[config.mk]
export PLATFORM = ihp-sg13g2
export DESIGN_NAME = imem_loader
export DESIGN_NICKNAME = d
export VERILOG_FILES = /design/src/rtl/imem_loader_pkg.sv /design/src/rtl/imem_loader.sv
export SDC_FILE = /design/constraint.sdc
export NUM_CORES = 1
export LEC_CHECK = 0
export ABC_AREA = 1
export CORE_MARGIN = 20
export CORE_UTILIZATION = 62
export CTS_CLUSTER_SIZE = 6
export DETAILED_ROUTE_END_ITERATION = 8
export DONT_BUFFER_PORTS = 1
export PLACE_DENSITY = 0.82
export SLEW_MARGIN = 10
export SYNTH_ARGS = -nofsm -noshare
export SYNTH_HDL_FRONTEND = slang
export SYNTH_SLANG_ARGS = --single-unit
[constraint.sdc]
create_clock -name clock -period 1.8 [get_ports clock]
set_input_delay 0.36 -clock clock [delete_from_list [all_inputs] [get_ports clock]]
set_output_delay 0.36 -clock clock [all_outputs]
set_load 0.02 [all_outputs]
[src/rtl/imem_loader_pkg.sv]
// Shared constants and state encoding for the instruction-memory program loader.
package imem_loader_pkg;

  localparam int unsigned DEF_ADDR_W     = 7;
  localparam int unsigned DEF_DEPTH      = 128;
  localparam int unsigned DEF_DATA_W     = 32;
  localparam int unsigned HDR_BYTES      = 2;
  localparam int unsigned BYTES_PER_WORD = 4;
  localparam int unsigned BYTE_W         = 8;
  localparam int unsigned CNT_W          = HDR_BYTES * BYTE_W;

  localparam logic [2:0] S_IDLE   = 3'd0;
  localparam logic [2:0] S_HDR_HI = 3'd1;
  localparam logic [2:0] S_HDR_LO = 3'd2;
  localparam logic [2:0] S_DATA   = 3'd3;
  localparam logic [2:0] S_WRITE  = 3'd4;
  localparam logic [2:0] S_CHECK  = 3'd5;
  localparam logic [2:0] S_DONE   = 3'd6;
  localparam logic [2:0] S_ERROR  = 3'd7;

endpackage

[src/rtl/imem_loader.sv]
// Streams a header/payload/checksum byte sequence into instruction memory,
// packing payload bytes big-endian into words written from address 0.
module imem_loader
  import imem_loader_pkg::*;
#(
  parameter int unsigned ADDR_W = DEF_ADDR_W,
  parameter int unsigned DEPTH  = DEF_DEPTH,
  parameter int unsigned DATA_W = DEF_DATA_W
) (
  input  logic              clock,
  input  logic              reset,
  input  logic              start,
  input  logic [7:0]        in_data,
  input  logic              in_valid,
  output logic              in_ready,
  output logic [ADDR_W-1:0] mem_address,
  output logic [DATA_W-1:0] mem_data,
  output logic              mem_wren,
  output logic              busy,
  output logic              done,
  output logic              error,
  output logic [ADDR_W:0]   words_loaded
);

  localparam logic [1:0] LAST_BYTE = 2'(BYTES_PER_WORD - 1);

  logic [2:0]        state;
  logic [2:0]        state_next;
  logic [CNT_W-1:0]  count;
  logic [1:0]        byte_cnt;
  logic [BYTE_W-1:0] csum;

  logic              accept;
  logic [CNT_W-1:0]  hdr_count;
  logic              hdr_bad;
  logic              last_word;

  assign accept    = in_valid && in_ready;
  assign hdr_count = {count[CNT_W-1:BYTE_W], in_data};
  assign hdr_bad   = (hdr_count == '0) || (hdr_count > CNT_W'(DEPTH));
  assign last_word = ((CNT_W'(words_loaded) + CNT_W'(1)) == count);

  always_ff @(posedge clock) begin
    if (reset) begin
      state <= S_IDLE;
    end else begin
      state <= state_next;
    end
  end

  // Next-state decode.
  always_comb begin
    state_next = state;
    case (state)
      S_IDLE, S_DONE, S_ERROR: if (start) state_next = S_HDR_HI;
      S_HDR_HI: if (accept) state_next = S_HDR_LO;
      S_HDR_LO: if (accept) state_next = hdr_bad ? S_ERROR : S_DATA;
      S_DATA:   if (accept && (byte_cnt == LAST_BYTE)) state_next = S_WRITE;
      S_WRITE:  state_next = last_word ? S_CHECK : S_DATA;
      S_CHECK:  if (accept) state_next = (in_data == csum) ? S_DONE : S_ERROR;
      default:  state_next = S_IDLE;
    endcase
  end

  // Status flags registered from the next state so they line up with the state register.
  always_ff @(posedge clock) begin
    if (reset) begin
      in_ready <= 1'b0;
      mem_wren <= 1'b0;
      busy     <= 1'b0;
      done     <= 1'b0;
      error    <= 1'b0;
    end else begin
      in_ready <= (state_next == S_HDR_HI) || (state_next == S_HDR_LO) ||
                  (state_next == S_DATA)   || (state_next == S_CHECK);
      mem_wren <= (state_next == S_WRITE);
      busy     <= (state_next != S_IDLE) && (state_next != S_DONE) &&
                  (state_next != S_ERROR);
      done     <= (state_next == S_DONE);
      error    <= (state_next == S_ERROR);
    end
  end

  // Header capture, word packing, checksum and address/word counters.
  always_ff @(posedge clock) begin
    if (reset) begin
      count        <= '0;
      byte_cnt     <= '0;
      csum         <= '0;
      mem_address  <= '0;
      mem_data     <= '0;
      words_loaded <= '0;
    end else begin
      case (state)
        S_IDLE, S_DONE, S_ERROR: begin
          if (start) words_loaded <= '0;
        end
        S_HDR_HI: begin
          if (accept) count[CNT_W-1:BYTE_W] <= in_data;
        end
        S_HDR_LO: begin
          if (accept) begin
            count[BYTE_W-1:0] <= in_data;
            if (!hdr_bad) begin
              mem_address  <= '0;
              words_loaded <= '0;
              csum         <= '0;
              byte_cnt     <= '0;
            end
          end
        end
        S_DATA: begin
          if (accept) begin
            mem_data <= {mem_data[DATA_W-BYTE_W-1:0], in_data};
            csum     <= csum ^ in_data;
            byte_cnt <= byte_cnt + 2'd1;
          end
        end
        S_WRITE: begin
          words_loaded <= words_loaded + (ADDR_W+1)'(1);
          // Hold the address on the final word so it never wraps past DEPTH-1.
          if (!last_word) mem_address <= mem_address + ADDR_W'(1);
        end
        default: begin
        end
      endcase
    end
  end

endmodule

==> results of run 1 <==
synth_stat cells (all sizes together):
cell type,instances,area [um2]
or2,1,9.07
tiehi,1,7.26
dfrbpq,81,3970
inv,60,328
nand3b,1,12.7
nand2,52,385
buf,17,125
nor2,40,301
nand2b,5,45.4
nand3,17,154
nor2b,4,36.3
a21oi,66,599
a22oi,5,54.2
nor3,13,140
nand4,5,54.4
xor2,3,43.5
and4,1,14.5
o21ai,67,608
nor4,2,21.8
and3,2,25.4
xnor2,16,232
cell usage in the layout (no fill, tap or decap), drive strengths merged:
cell type / count
and4: 1
a22oi: 5
nand3: 17
buf: 62
inv: 75
xor2: 3
dfrbpq: 81
nand4: 5
or2: 1
nand2b: 5
nand3b: 1
nor2b: 4
nor4: 2
xnor2: 16
nand2: 52
nor3: 13
a21oi: 66
and3: 2
tiehi: 81
nor2: 40
o21ai: 67
power groups by stage:
stage,registers (W),clock network [W],logic [W]
finish,0.00267,0.00118,0.000457
global route,0.00268,0.00128,0.000512
CTS,0.00267,0.00121,0.000437
detailed placement,0.00270,0,0.000435
global placement,0.00270,0,0.000415
floorplan,0.00268,0,0.000333
worst max path at each step:
stage | endpoint | slack (ns) | cells after the start
2_1_floorplan | mem_address[1] | 0.24 | 9
3_3_place_gp | busy | 0.18 | 12
3_5_place_dp | busy | 0.04 | 11
5_1_grt | busy | -0.03 | 14
6_report | busy | 0.14 | 14
4_1_cts | busy | 0.09 | 12
per-stage QoR:
stage          power [W]  setup TNS (ns)  hold WS, ns  utilization, %
6_report         0.00431               0       0.0708            77.3
5_1_grt          0.00447         -0.0282       0.0628            77.3
4_1_cts          0.00432               0       0.0705            76.7
3_5_place_dp     0.00313               0        0.283            72.2
3_3_place_gp     0.00311               0        0.275            72.2
2_1_floorplan    0.00301               0        0.266               -
flip-flops by register name (all words and copies together) (netlist names):
register / count
busy: 1
byte_cnt: 2
count: 16
csum: 8
done: 1
error: 1
in_ready: 1
mem_address: 7
mem_data: 32
mem_wren: 1
state: 3
words_loaded: 8
what timing repair did:
item | 4_1_cts | 5_1_grt
gates resized for setup | 0 | 3
hold endpoints to repair | 0 | 0
endpoints found under the setup margin | 1 | 10
setup buffers | 2 | 7
pin swaps | 0 | 3
logic make-up (layout without fill, tap and decap cells):
family / Yosys count / in the layout
AOI/OAI and AO/OA: 138 / 138
xor gates and xnor gates: 19 / 19
buffers and inverters: 77 / 137
DFF: 81 / 81
other: 1 / 81
and+or+nand+nor: 143 / 143
cell type report:
class                   instances  area, um2  share of cell area, %
flip-flops and latches         81       3970                   47.0
multi-input cells             300       2740                   32.4
tie cells                      81        588                   6.96
clock buffers                  17        392                   4.64
repair buffers                 45        348                   4.12
inverters                      60        328                   3.89
clock inverters                15       81.6                  0.966
routing by layer:
layer / global-route usage (%) / vias to the layer above / part of all wire [%] / routed length (um)
Metal1: - / 1780 / - / -
Metal3: 13.3 / 96 / 42 / 5550
Metal5: 0 / - / 0.076 / 10
Metal4: 0.0639 / 4 / 3.6 / 472
Metal2: 21.5 / 1494 / 54 / 7120
==> impl_metrics.tcl, run 1 <==
set metrics [dict create \
    cpLargestDelayFamily "simple AND/OR/NAND/NOR gates" \
    failed_checks "max-fanout violations" \
    crit_buf_inv 2 \
    drc 0 \
    maxCapViolCount 0 \
    insertion_delay_ns 0.34 \
    core_mm2 0.0109 \
    path_class "flip-flop to flip-flop" \
    worst_r2r_endpoint "busy" \
    grt_pass1_vias 3339 \
    fp-row-count 27 \
    drv_fanout 1 \
    cp_slowest_stage_delay_ns 0.24 \
    min_to "mem_address[3]" \
    syn-cell-area_mm2 0.00717 \
    gp_congestion 0.502 \
    grt_pass1_wl_um 20700 \
    syn_avg_cell_area_um2 15.6 \
    wire_per_inst_um 21.9 \
    hp-start "reset" \
    r2r_slack_ns 0.14 \
    start_util_pct 65.6 \
    dieHeight_um 148 \
    clock_path_buffers 2 \
    netlist_instances 459 \
    synth_xor_area_share_pct 3.85 \
    slew_violations 0 \
    die_area_mm2 0.0218 \
    hpwl_um 10300 \
    startpoint_type "flip-flop" \
    fillers 484 \
    place_area_mm2 0.00789 \
    grt_max_degree 27 \
    synth_seq_area_share_pct 55.4 \
    clock_skew_ns 0.0117 \
    cts_sinks 81 \
    final_cells 599 \
    portBuffers 0 \
    fin_ws_ns 0.143 \
    path_cells "nand2_2 -> nor3_2 -> nand4_1 -> nand2b_1 -> buf_1 -> nand3_1 -> nand2_1 -> nor2_2 -> nand3_1 -> buf_4 -> nand2_1 -> nand2_1 -> nand2_1 -> nor2_1" \
    finalWirelength_um 13100 \
    synthMuxAreaShare_pct 0 \
    crit_top_cell "nand2_1" \
    finalCritPeriodShare_pct 92.1 \
    ys_ff_latch 81 \
    h-tree-depth 4 \
    reg2reg_from "words_loaded[0]" \
    post-place-ws_ns 0.0427 \
    synth-simple-area-share_pct 16.7 \
    yosysWarnings 1 \
    hold_depth 1 \
    synth_comb_area_leader "compound AO/OA/AOI/OAI gates" \
    clock.fmax_mhz 603 \
    area_growth_syn_to_layout_pct 17.9 \
    hold_violations 0 \
    switching_share_pct 20.3 \
    endpoint_kind "flip-flop" \
    dpl.cell_count 558 \
    synth_cell_type_count 26 \
    post-route-min-period_ns 1.66 \
    hold_class "input port to flip-flop" \
    layout.nets 598 \
    ios 64 \
    critPathRequiredTime_ns 2.01 \
    cts_tree "built" \
    power_switching_w 0.000875 \
    setup_violations 0 \
    final_area_mm2 0.00845 \
    status "complete, but fails checks" \
    track_usage_pct 8.47 \
    ff2ff_path_depth 14 \
    critPathArrivalTime_ns 1.87 \
    cts-root-buf "buf_4" \
    cts_buffers 17 \
    synth_compound_area_share_pct 17.6 \
    seqPwrFrac_pct 62.0 \
    ant_nets 0 \
    powerDensity_mw_per_mm2 510 \
    power_leakage_nw 194 \
    intPower_w 0.00344 \
    ir_drop_v 0.00502 \
    nWellTaps 0 \
    worst_pin_slew_ns 0.254 \
    die_w_um 148 \
    grt_remaining_overflow 0 \
    viasPerCell 5.63 \
    antenna_found_initial 0 \
    num_vias 3374 \
    worstSetupStartpoint "words_loaded[0]" \
    slew_headroom_pct 89.9 \
    crit_slowest_cell "dfrbpq_2" \
    n_antenna_cell 0 \
    dr.pass1.iters 5 \
    detail_route.iter0.violations 213 \
    drive_above_1_share_pct 5.84 \
    cts.clk_slew.worst_paths_ns 0.03 \
    holdBufCountCts 0 \
    power_frac_comb_pct 10.6 \
    pwr-share-clk_pct 27.4 \
    critPathMaxFanout 8 \
]
(Power assumes the default switching activity.)
==> inputs of run 2 (changes only) <==
--- a/config.mk
+++ b/config.mk
@@ -11,6 +11,7 @@
 export CTS_CLUSTER_SIZE = 6
 export DETAILED_ROUTE_END_ITERATION = 8
 export DONT_BUFFER_PORTS = 1
+export HOLD_SLACK_MARGIN = 0.08
 export PLACE_DENSITY = 0.82
 export SLEW_MARGIN = 10
 export SYNTH_ARGS = -nofsm -noshare
==> constraint.sdc (replaced) <==
create_clock -name clock -period 1.7 [get_ports clock]
set_input_delay 0.34 -clock clock [delete_from_list [all_inputs] [get_ports clock]]
set_output_delay 0.34 -clock clock [all_outputs]
set_load 0.02 [all_outputs]
==> impl_metrics.tcl, run 2 (synthesized netlist as in run 1, its figures left out) <==
set metrics [dict create \
    dr.max_layer_used "Metal4" \
    track_usage_pct 8.46 \
    cts-root-buf "buf_4" \
    seqPwrFrac_pct 61.6 \
    nWellTaps 0 \
    reg_top3 "mem_data: 32 flops, count: 16 flops" \
    ir_drop_v 0.00590 \
    gp_congestion 0.504 \
    worst_pin_slew_ns 0.246 \
    die_area_mm2 0.0218 \
    seqCellArea_mm2 0.00397 \
    cp-endpoint "mem_address[4]" \
    route.metal3.wl_um 5470 \
    power_frac_comb_pct 11.0 \
    detail_route.iter0.violations 149 \
    critPathMaxFanout 7 \
    wire_per_inst_um 22.1 \
    regMostFlops "mem_data" \
    fillers 471 \
    endpoint_kind "flip-flop" \
    insertion_delay_ns 0.34 \
    post-route-util_pct 77.8 \
    clock_path_buffers 2 \
    dr.pass1.iters 4 \
    die_w_um 148 \
    hpwl_um 10100 \
    intPower_w 0.00365 \
    area_growth_syn_to_layout_pct 18.6 \
    setup_violations 0 \
    cts_buffers 17 \
    fp-row-count 27 \
    grt_remaining_overflow 0 \
    failed_checks "max-fanout violations" \
    startpoint_type "flip-flop" \
    path_class "flip-flop to flip-flop" \
    cts_sinks 81 \
    worst_r2r_endpoint "mem_address[4]" \
    r2r_slack_ns 0.11 \
    switching_share_pct 20.4 \
    final_common_cell "tiehi" \
    critPathRequiredTime_ns 1.90 \
    drv_fanout 1 \
    grt_pass1_wl_um 20700 \
    route.metal4.wl_um 487 \
    multiInputGateArea_mm2 0.00274 \
    n_antenna_cell 0 \
    reg2reg_from "words_loaded[0]" \
    critPathArrivalTime_ns 1.79 \
    ant_nets 0 \
    antenna_found_initial 0 \
    power_switching_w 0.000936 \
    core_mm2 0.0109 \
    slew_violations 0 \
    pwr-share-clk_pct 27.4 \
    ff2ff_path_depth 10 \
    final_cell_mix "81 x tiehi, 78 x dfrbpq_1, 73 x inv_1, 67 x o21ai_1, 66 x a21oi_1" \
    hold_violations 0 \
    drc 0 \
    h-tree-depth 4 \
    worstSetupStartpoint "words_loaded[0]" \
    powerDensity_mw_per_mm2 540 \
    num_vias 3378 \
    grt_max_degree 25 \
    slew_headroom_pct 90.2 \
    finalWirelength_um 13400 \
    wirelength_metal2_um 7410 \
    cts.clk_slew.worst_paths_ns 0.04 \
    clock_skew_ns 0.00384 \
    grt_pass1_vias 3242 \
    ios 64 \
    layout.nets 603 \
    cts_tree "built" \
    post-route-min-period_ns 1.59 \
    hp-start "reset" \
    power_leakage_nw 194 \
    dieHeight_um 148 \
    portBuffers 0 \
    largest_reg_flops 32 \
    status "complete, but fails checks" \
    hold_class "input port to flip-flop" \
    maxCapViolCount 0 \
    drive_above_1_share_pct 5.79 \
    clock.fmax_mhz 629 \
    viasPerCell 5.59 \
    tns_ns 0 \
    start_util_pct 65.6 \
    finalCritPeriodShare_pct 93.5 \
]
run 2: cell count changes in the layout (fill, tap and decap cells not counted), sizes merged:
cell / delta
dlygate4sd3: +1
buf: +4
run 2: cell type report:
cell class              instances  area share [%]
inverters                      60            3.89
flip-flops and latches         81            46.8
clock buffers                  17            4.61
repair buffers                 50            4.63
tie cells                      81            6.92
clock inverters                15           0.961
multi-input cells             300            32.2
run 2: critical path: stages, from the launching register on:
cell	delay, ns
dfrbpq_2	0.21
nand3_1	0.13
nor3_2	0.11
nand4_1	0.23
xnor2_1	0.16
nor2_2	0.08
nand3_1	0.20
nand3_1	0.11
buf_8	0.10
nand2_1	0.05
a21oi_1	0.08
run 2: power by group through the flow:
| stage | logic [W] | registers (W) | clock network [W] |
|---|---|---|---|
| 2_1_floorplan | 0.000352 | 0.00284 | 0 |
| 3_3_place_gp | 0.000441 | 0.00285 | 0 |
| 3_5_place_dp | 0.000454 | 0.00286 | 0 |
| 4_1_cts | 0.000486 | 0.00283 | 0.00128 |
| 5_1_grt | 0.000562 | 0.00283 | 0.00135 |
| 6_report | 0.000505 | 0.00283 | 0.00126 |
run 2: stage by stage:
stage / power [W] / hold WS (ns) / setup WS, ns / std cells / area, um2
2_1_floorplan: 0.00319 / 0.266 / 0.137 / 539 / 7750
3_3_place_gp: 0.00329 / 0.279 / 0.0854 / 562 / 7910
3_5_place_dp: 0.00331 / 0.280 / 0.00436 / 562 / 7910
4_1_cts: 0.00459 / 0.107 / 0.0000386 / 596 / 8430
5_1_grt: 0.00475 / 0.0938 / -0.0113 / 604 / 8500
6_report: 0.00459 / 0.121 / 0.110 / 604 / 8500
run 2: repair_timing:
action,in CTS,in global routing
endpoints found under the setup margin,4,14
pin swaps,1,3
hold endpoints to repair,24,0
hold buffers,1,0
resized for setup,0,6
setup buffers,1,4
cloned,0,0
run 2: worst min path at each step:
stage                           to  depth (start not counted)  slack (ns)
CTS                 mem_address[0]                          2        0.11
global route        mem_address[0]                          2        0.09
detailed placement       count[11]                          2        0.28
floorplan                count[11]                          2        0.27
global placement         count[11]                          2        0.28
finish              mem_address[0]                          2        0.12
run 2: per-layer routing:
| metal | vias up | track usage (%) |
|---|---|---|
| Metal5 | - | 0 |
| Metal4 | 0 | 0 |
| Metal3 | 102 | 12.2 |
| Metal2 | 1499 | 22.9 |
| Metal1 | 1777 | - |
==> inputs of run 3 (changes only) <==
--- a/config.mk
+++ b/config.mk
@@ -6,6 +6,7 @@
 export NUM_CORES = 1
 export LEC_CHECK = 0
 export ABC_AREA = 1
+export CAP_MARGIN = 20
 export CORE_MARGIN = 20
 export CORE_UTILIZATION = 62
 export CTS_CLUSTER_SIZE = 6
==> constraint.sdc (replaced) <==
create_clock -name clock -period 1.7 [get_ports clock]
set_input_delay 0.51 -clock clock [delete_from_list [all_inputs] [get_ports clock]]
set_output_delay 0.51 -clock clock [all_outputs]
set_load 0.02 [all_outputs]
==> impl_metrics.tcl, run 3 (synthesized netlist as in run 1, its figures left out) <==
set metrics [dict create \
    clock_skew_ns 0.00488 \
    layout.nets 610 \
    path_class "flip-flop to flip-flop" \
    multiInputGateArea_mm2 0.00275 \
    antenna_found_initial 0 \
    powerDensity_mw_per_mm2 537 \
    ir_drop_v 0.00849 \
    path_cells "nand3_1 -> nor3_2 -> xnor2_1 -> xnor2_1 -> nand2_1 -> nor2b_2 -> nand3_1 -> buf_2 -> nand2_1 -> nand2_2 -> nand2_1 -> nor2_1" \
    wire_per_inst_um 21.9 \
    start_util_pct 65.6 \
    track_usage_pct 8.51 \
    power_leakage_nw 193 \
    fin_ws_ns 0.108 \
    ios 64 \
    fillers 468 \
    critPathArrivalTime_ns 1.81 \
    insertion_delay_ns 0.33 \
    viasPerCell 5.65 \
    area_growth_syn_to_layout_pct 19.4 \
    grt_max_degree 27 \
    cts-root-buf "buf_4" \
    grt_pass1_wl_um 20900 \
    post-route-min-period_ns 1.59 \
    cpLargestDelayFamily "simple AND/OR/NAND/NOR gates" \
    core_mm2 0.0109 \
    crit_top_cell "nand2_1" \
    switching_share_pct 20.3 \
    hold_class "input port to flip-flop" \
    hp-start "reset" \
    final_area_mm2 0.00855 \
    power_frac_comb_pct 11.1 \
    hold_depth 1 \
    grt_remaining_overflow 0 \
    slew_violations 0 \
    slew_headroom_pct 88.9 \
    cp.depth 12 \
    dpl.cell_count 570 \
    cts_tree "built" \
    clock.fmax_mhz 628 \
    power_switching_w 0.000934 \
    dr.pass1.iters 4 \
    failed_checks "max-fanout violations" \
    portBuffers 0 \
    h-tree-depth 4 \
    place_area_mm2 0.00799 \
    pwr-share-clk_pct 27.4 \
    ff2ff_path_depth 12 \
    drc 0 \
    endpoint_kind "flip-flop" \
    reg2reg_from "words_loaded[0]" \
    n_antenna_cell 0 \
    cts_sinks 81 \
    status "complete, but fails checks" \
    largest_reg_flops 32 \
    worst_pin_slew_ns 0.277 \
    finalCritPeriodShare_pct 93.6 \
    num_vias 3453 \
    critPathRequiredTime_ns 1.92 \
    reg_top3 "mem_data: 32 flops, count: 16 flops" \
    grt_pass1_vias 3285 \
    hpwl_um 10300 \
    intPower_w 0.00366 \
    final_cells 611 \
    gp_congestion 0.504 \
    tns_ns 0 \
    maxCapViolCount 0 \
    die_w_um 148 \
    power_w 0.00459 \
    drive_above_1_share_pct 6.22 \
    setup_violations 0 \
    dieHeight_um 148 \
    startpoint_type "flip-flop" \
    crit_slowest_cell "dfrbpq_2" \
    die_area_mm2 0.0218 \
    ant_nets 0 \
    drv_fanout 1 \
    detail_route.iter0.violations 180 \
    seqCellArea_mm2 0.00397 \
    nWellTaps 0 \
    cts_buffers 17 \
    regMostFlops "mem_data" \
    finalWirelength_um 13400 \
    holdBufCountCts 0 \
    fp-row-count 27 \
    hold_violations 0 \
    clock_path_buffers 2 \
    worstSetupStartpoint "words_loaded[0]" \
    final_common_cell "tiehi" \
    post-place-ws_ns -0.00301 \
    critPathMaxFanout 6 \
    cp_slowest_stage_delay_ns 0.21 \
    crit_buf_inv 1 \
    cts.clk_slew.worst_paths_ns 0.03 \
    seqPwrFrac_pct 61.6 \
    final_cell_mix "81 x tiehi, 78 x dfrbpq_1, 74 x inv_1, 67 x o21ai_1, 66 x a21oi_1" \
]
run 3: changes by cell type in the layout (fill, tap and decap cells not counted):
cell and delta:
buf_4 +1, dlygate4sd3_1 -1, inv_1 +1, inv_2 -1, buf_1 +6, nand2_1 -2, nand2_2 +2, buf_2 +1
run 3: area by class of cell:
| type | instances | area share (%) |
|---|---|---|
| sequential | 81 | 46.4 |
| multi-input combinational | 300 | 32.1 |
| tie | 81 | 6.87 |
| timing repair buffer | 57 | 5.20 |
| clock buffer | 17 | 4.58 |
| inverter | 60 | 3.84 |
| clock inverter | 15 | 0.954 |
run 3: path summary, 6_finish.rpt:
kind,slack [ns],to
max,0.11,busy
min,0.23,mem_address[1]
max reg2reg,0.11,busy
min reg2reg,0.29,count[15]
run 3: worst register-to-register path, stage delays in order, from the launching register on:
cell and delay, ns:
dfrbpq_2 0.21, nand3_1 0.16, nor3_2 0.17, xnor2_1 0.17, xnor2_1 0.13, nand2_1 0.08
nor2b_2 0.07, nand3_1 0.13, buf_2 0.13, nand2_1 0.07, nand2_2 0.07, nand2_1 0.05
nor2_1 0.04
run 3: through the flow:
| step | hold WS [ns] | utilization [%] |
|---|---|---|
| finish | 0.230 | 78.3 |
| global route | 0.204 | 78.3 |
| CTS | 0.228 | 77.6 |
| detailed placement | 0.280 | 73.1 |
| global placement | 0.275 | 73.1 |
| floorplan | 0.266 | - |
run 3: per-layer routing:
metal | vias to the layer above | GRT usage [%] | part of all wire [%] | wire length (um)
Metal1 | 1804 | - | - | -
Metal3 | 86 | 12.6 | 40 | 5380
Metal4 | 0 | 0.128 | 3.7 | 489
Metal5 | - | 0 | 0 | 0
Metal2 | 1563 | 22.5 | 56 | 7480
run 3: timing repair:
action / CTS / global route
setup buffers: 1 / 9
endpoints found under the setup margin: 4 / 12
resized for setup: 1 / 6
hold endpoints to repair: 0 / 0
pin swaps: 1 / 6
run 3: power groups by stage:
stage | sequential (W) | clock [W] | combinational, W
3_3_place_gp | 0.00285 | 0 | 0.000462
3_5_place_dp | 0.00286 | 0 | 0.000476
4_1_cts | 0.00283 | 0.00127 | 0.000484
6_report | 0.00283 | 0.00126 | 0.000508
5_1_grt | 0.00284 | 0.00135 | 0.000571
2_1_floorplan | 0.00284 | 0 | 0.000352
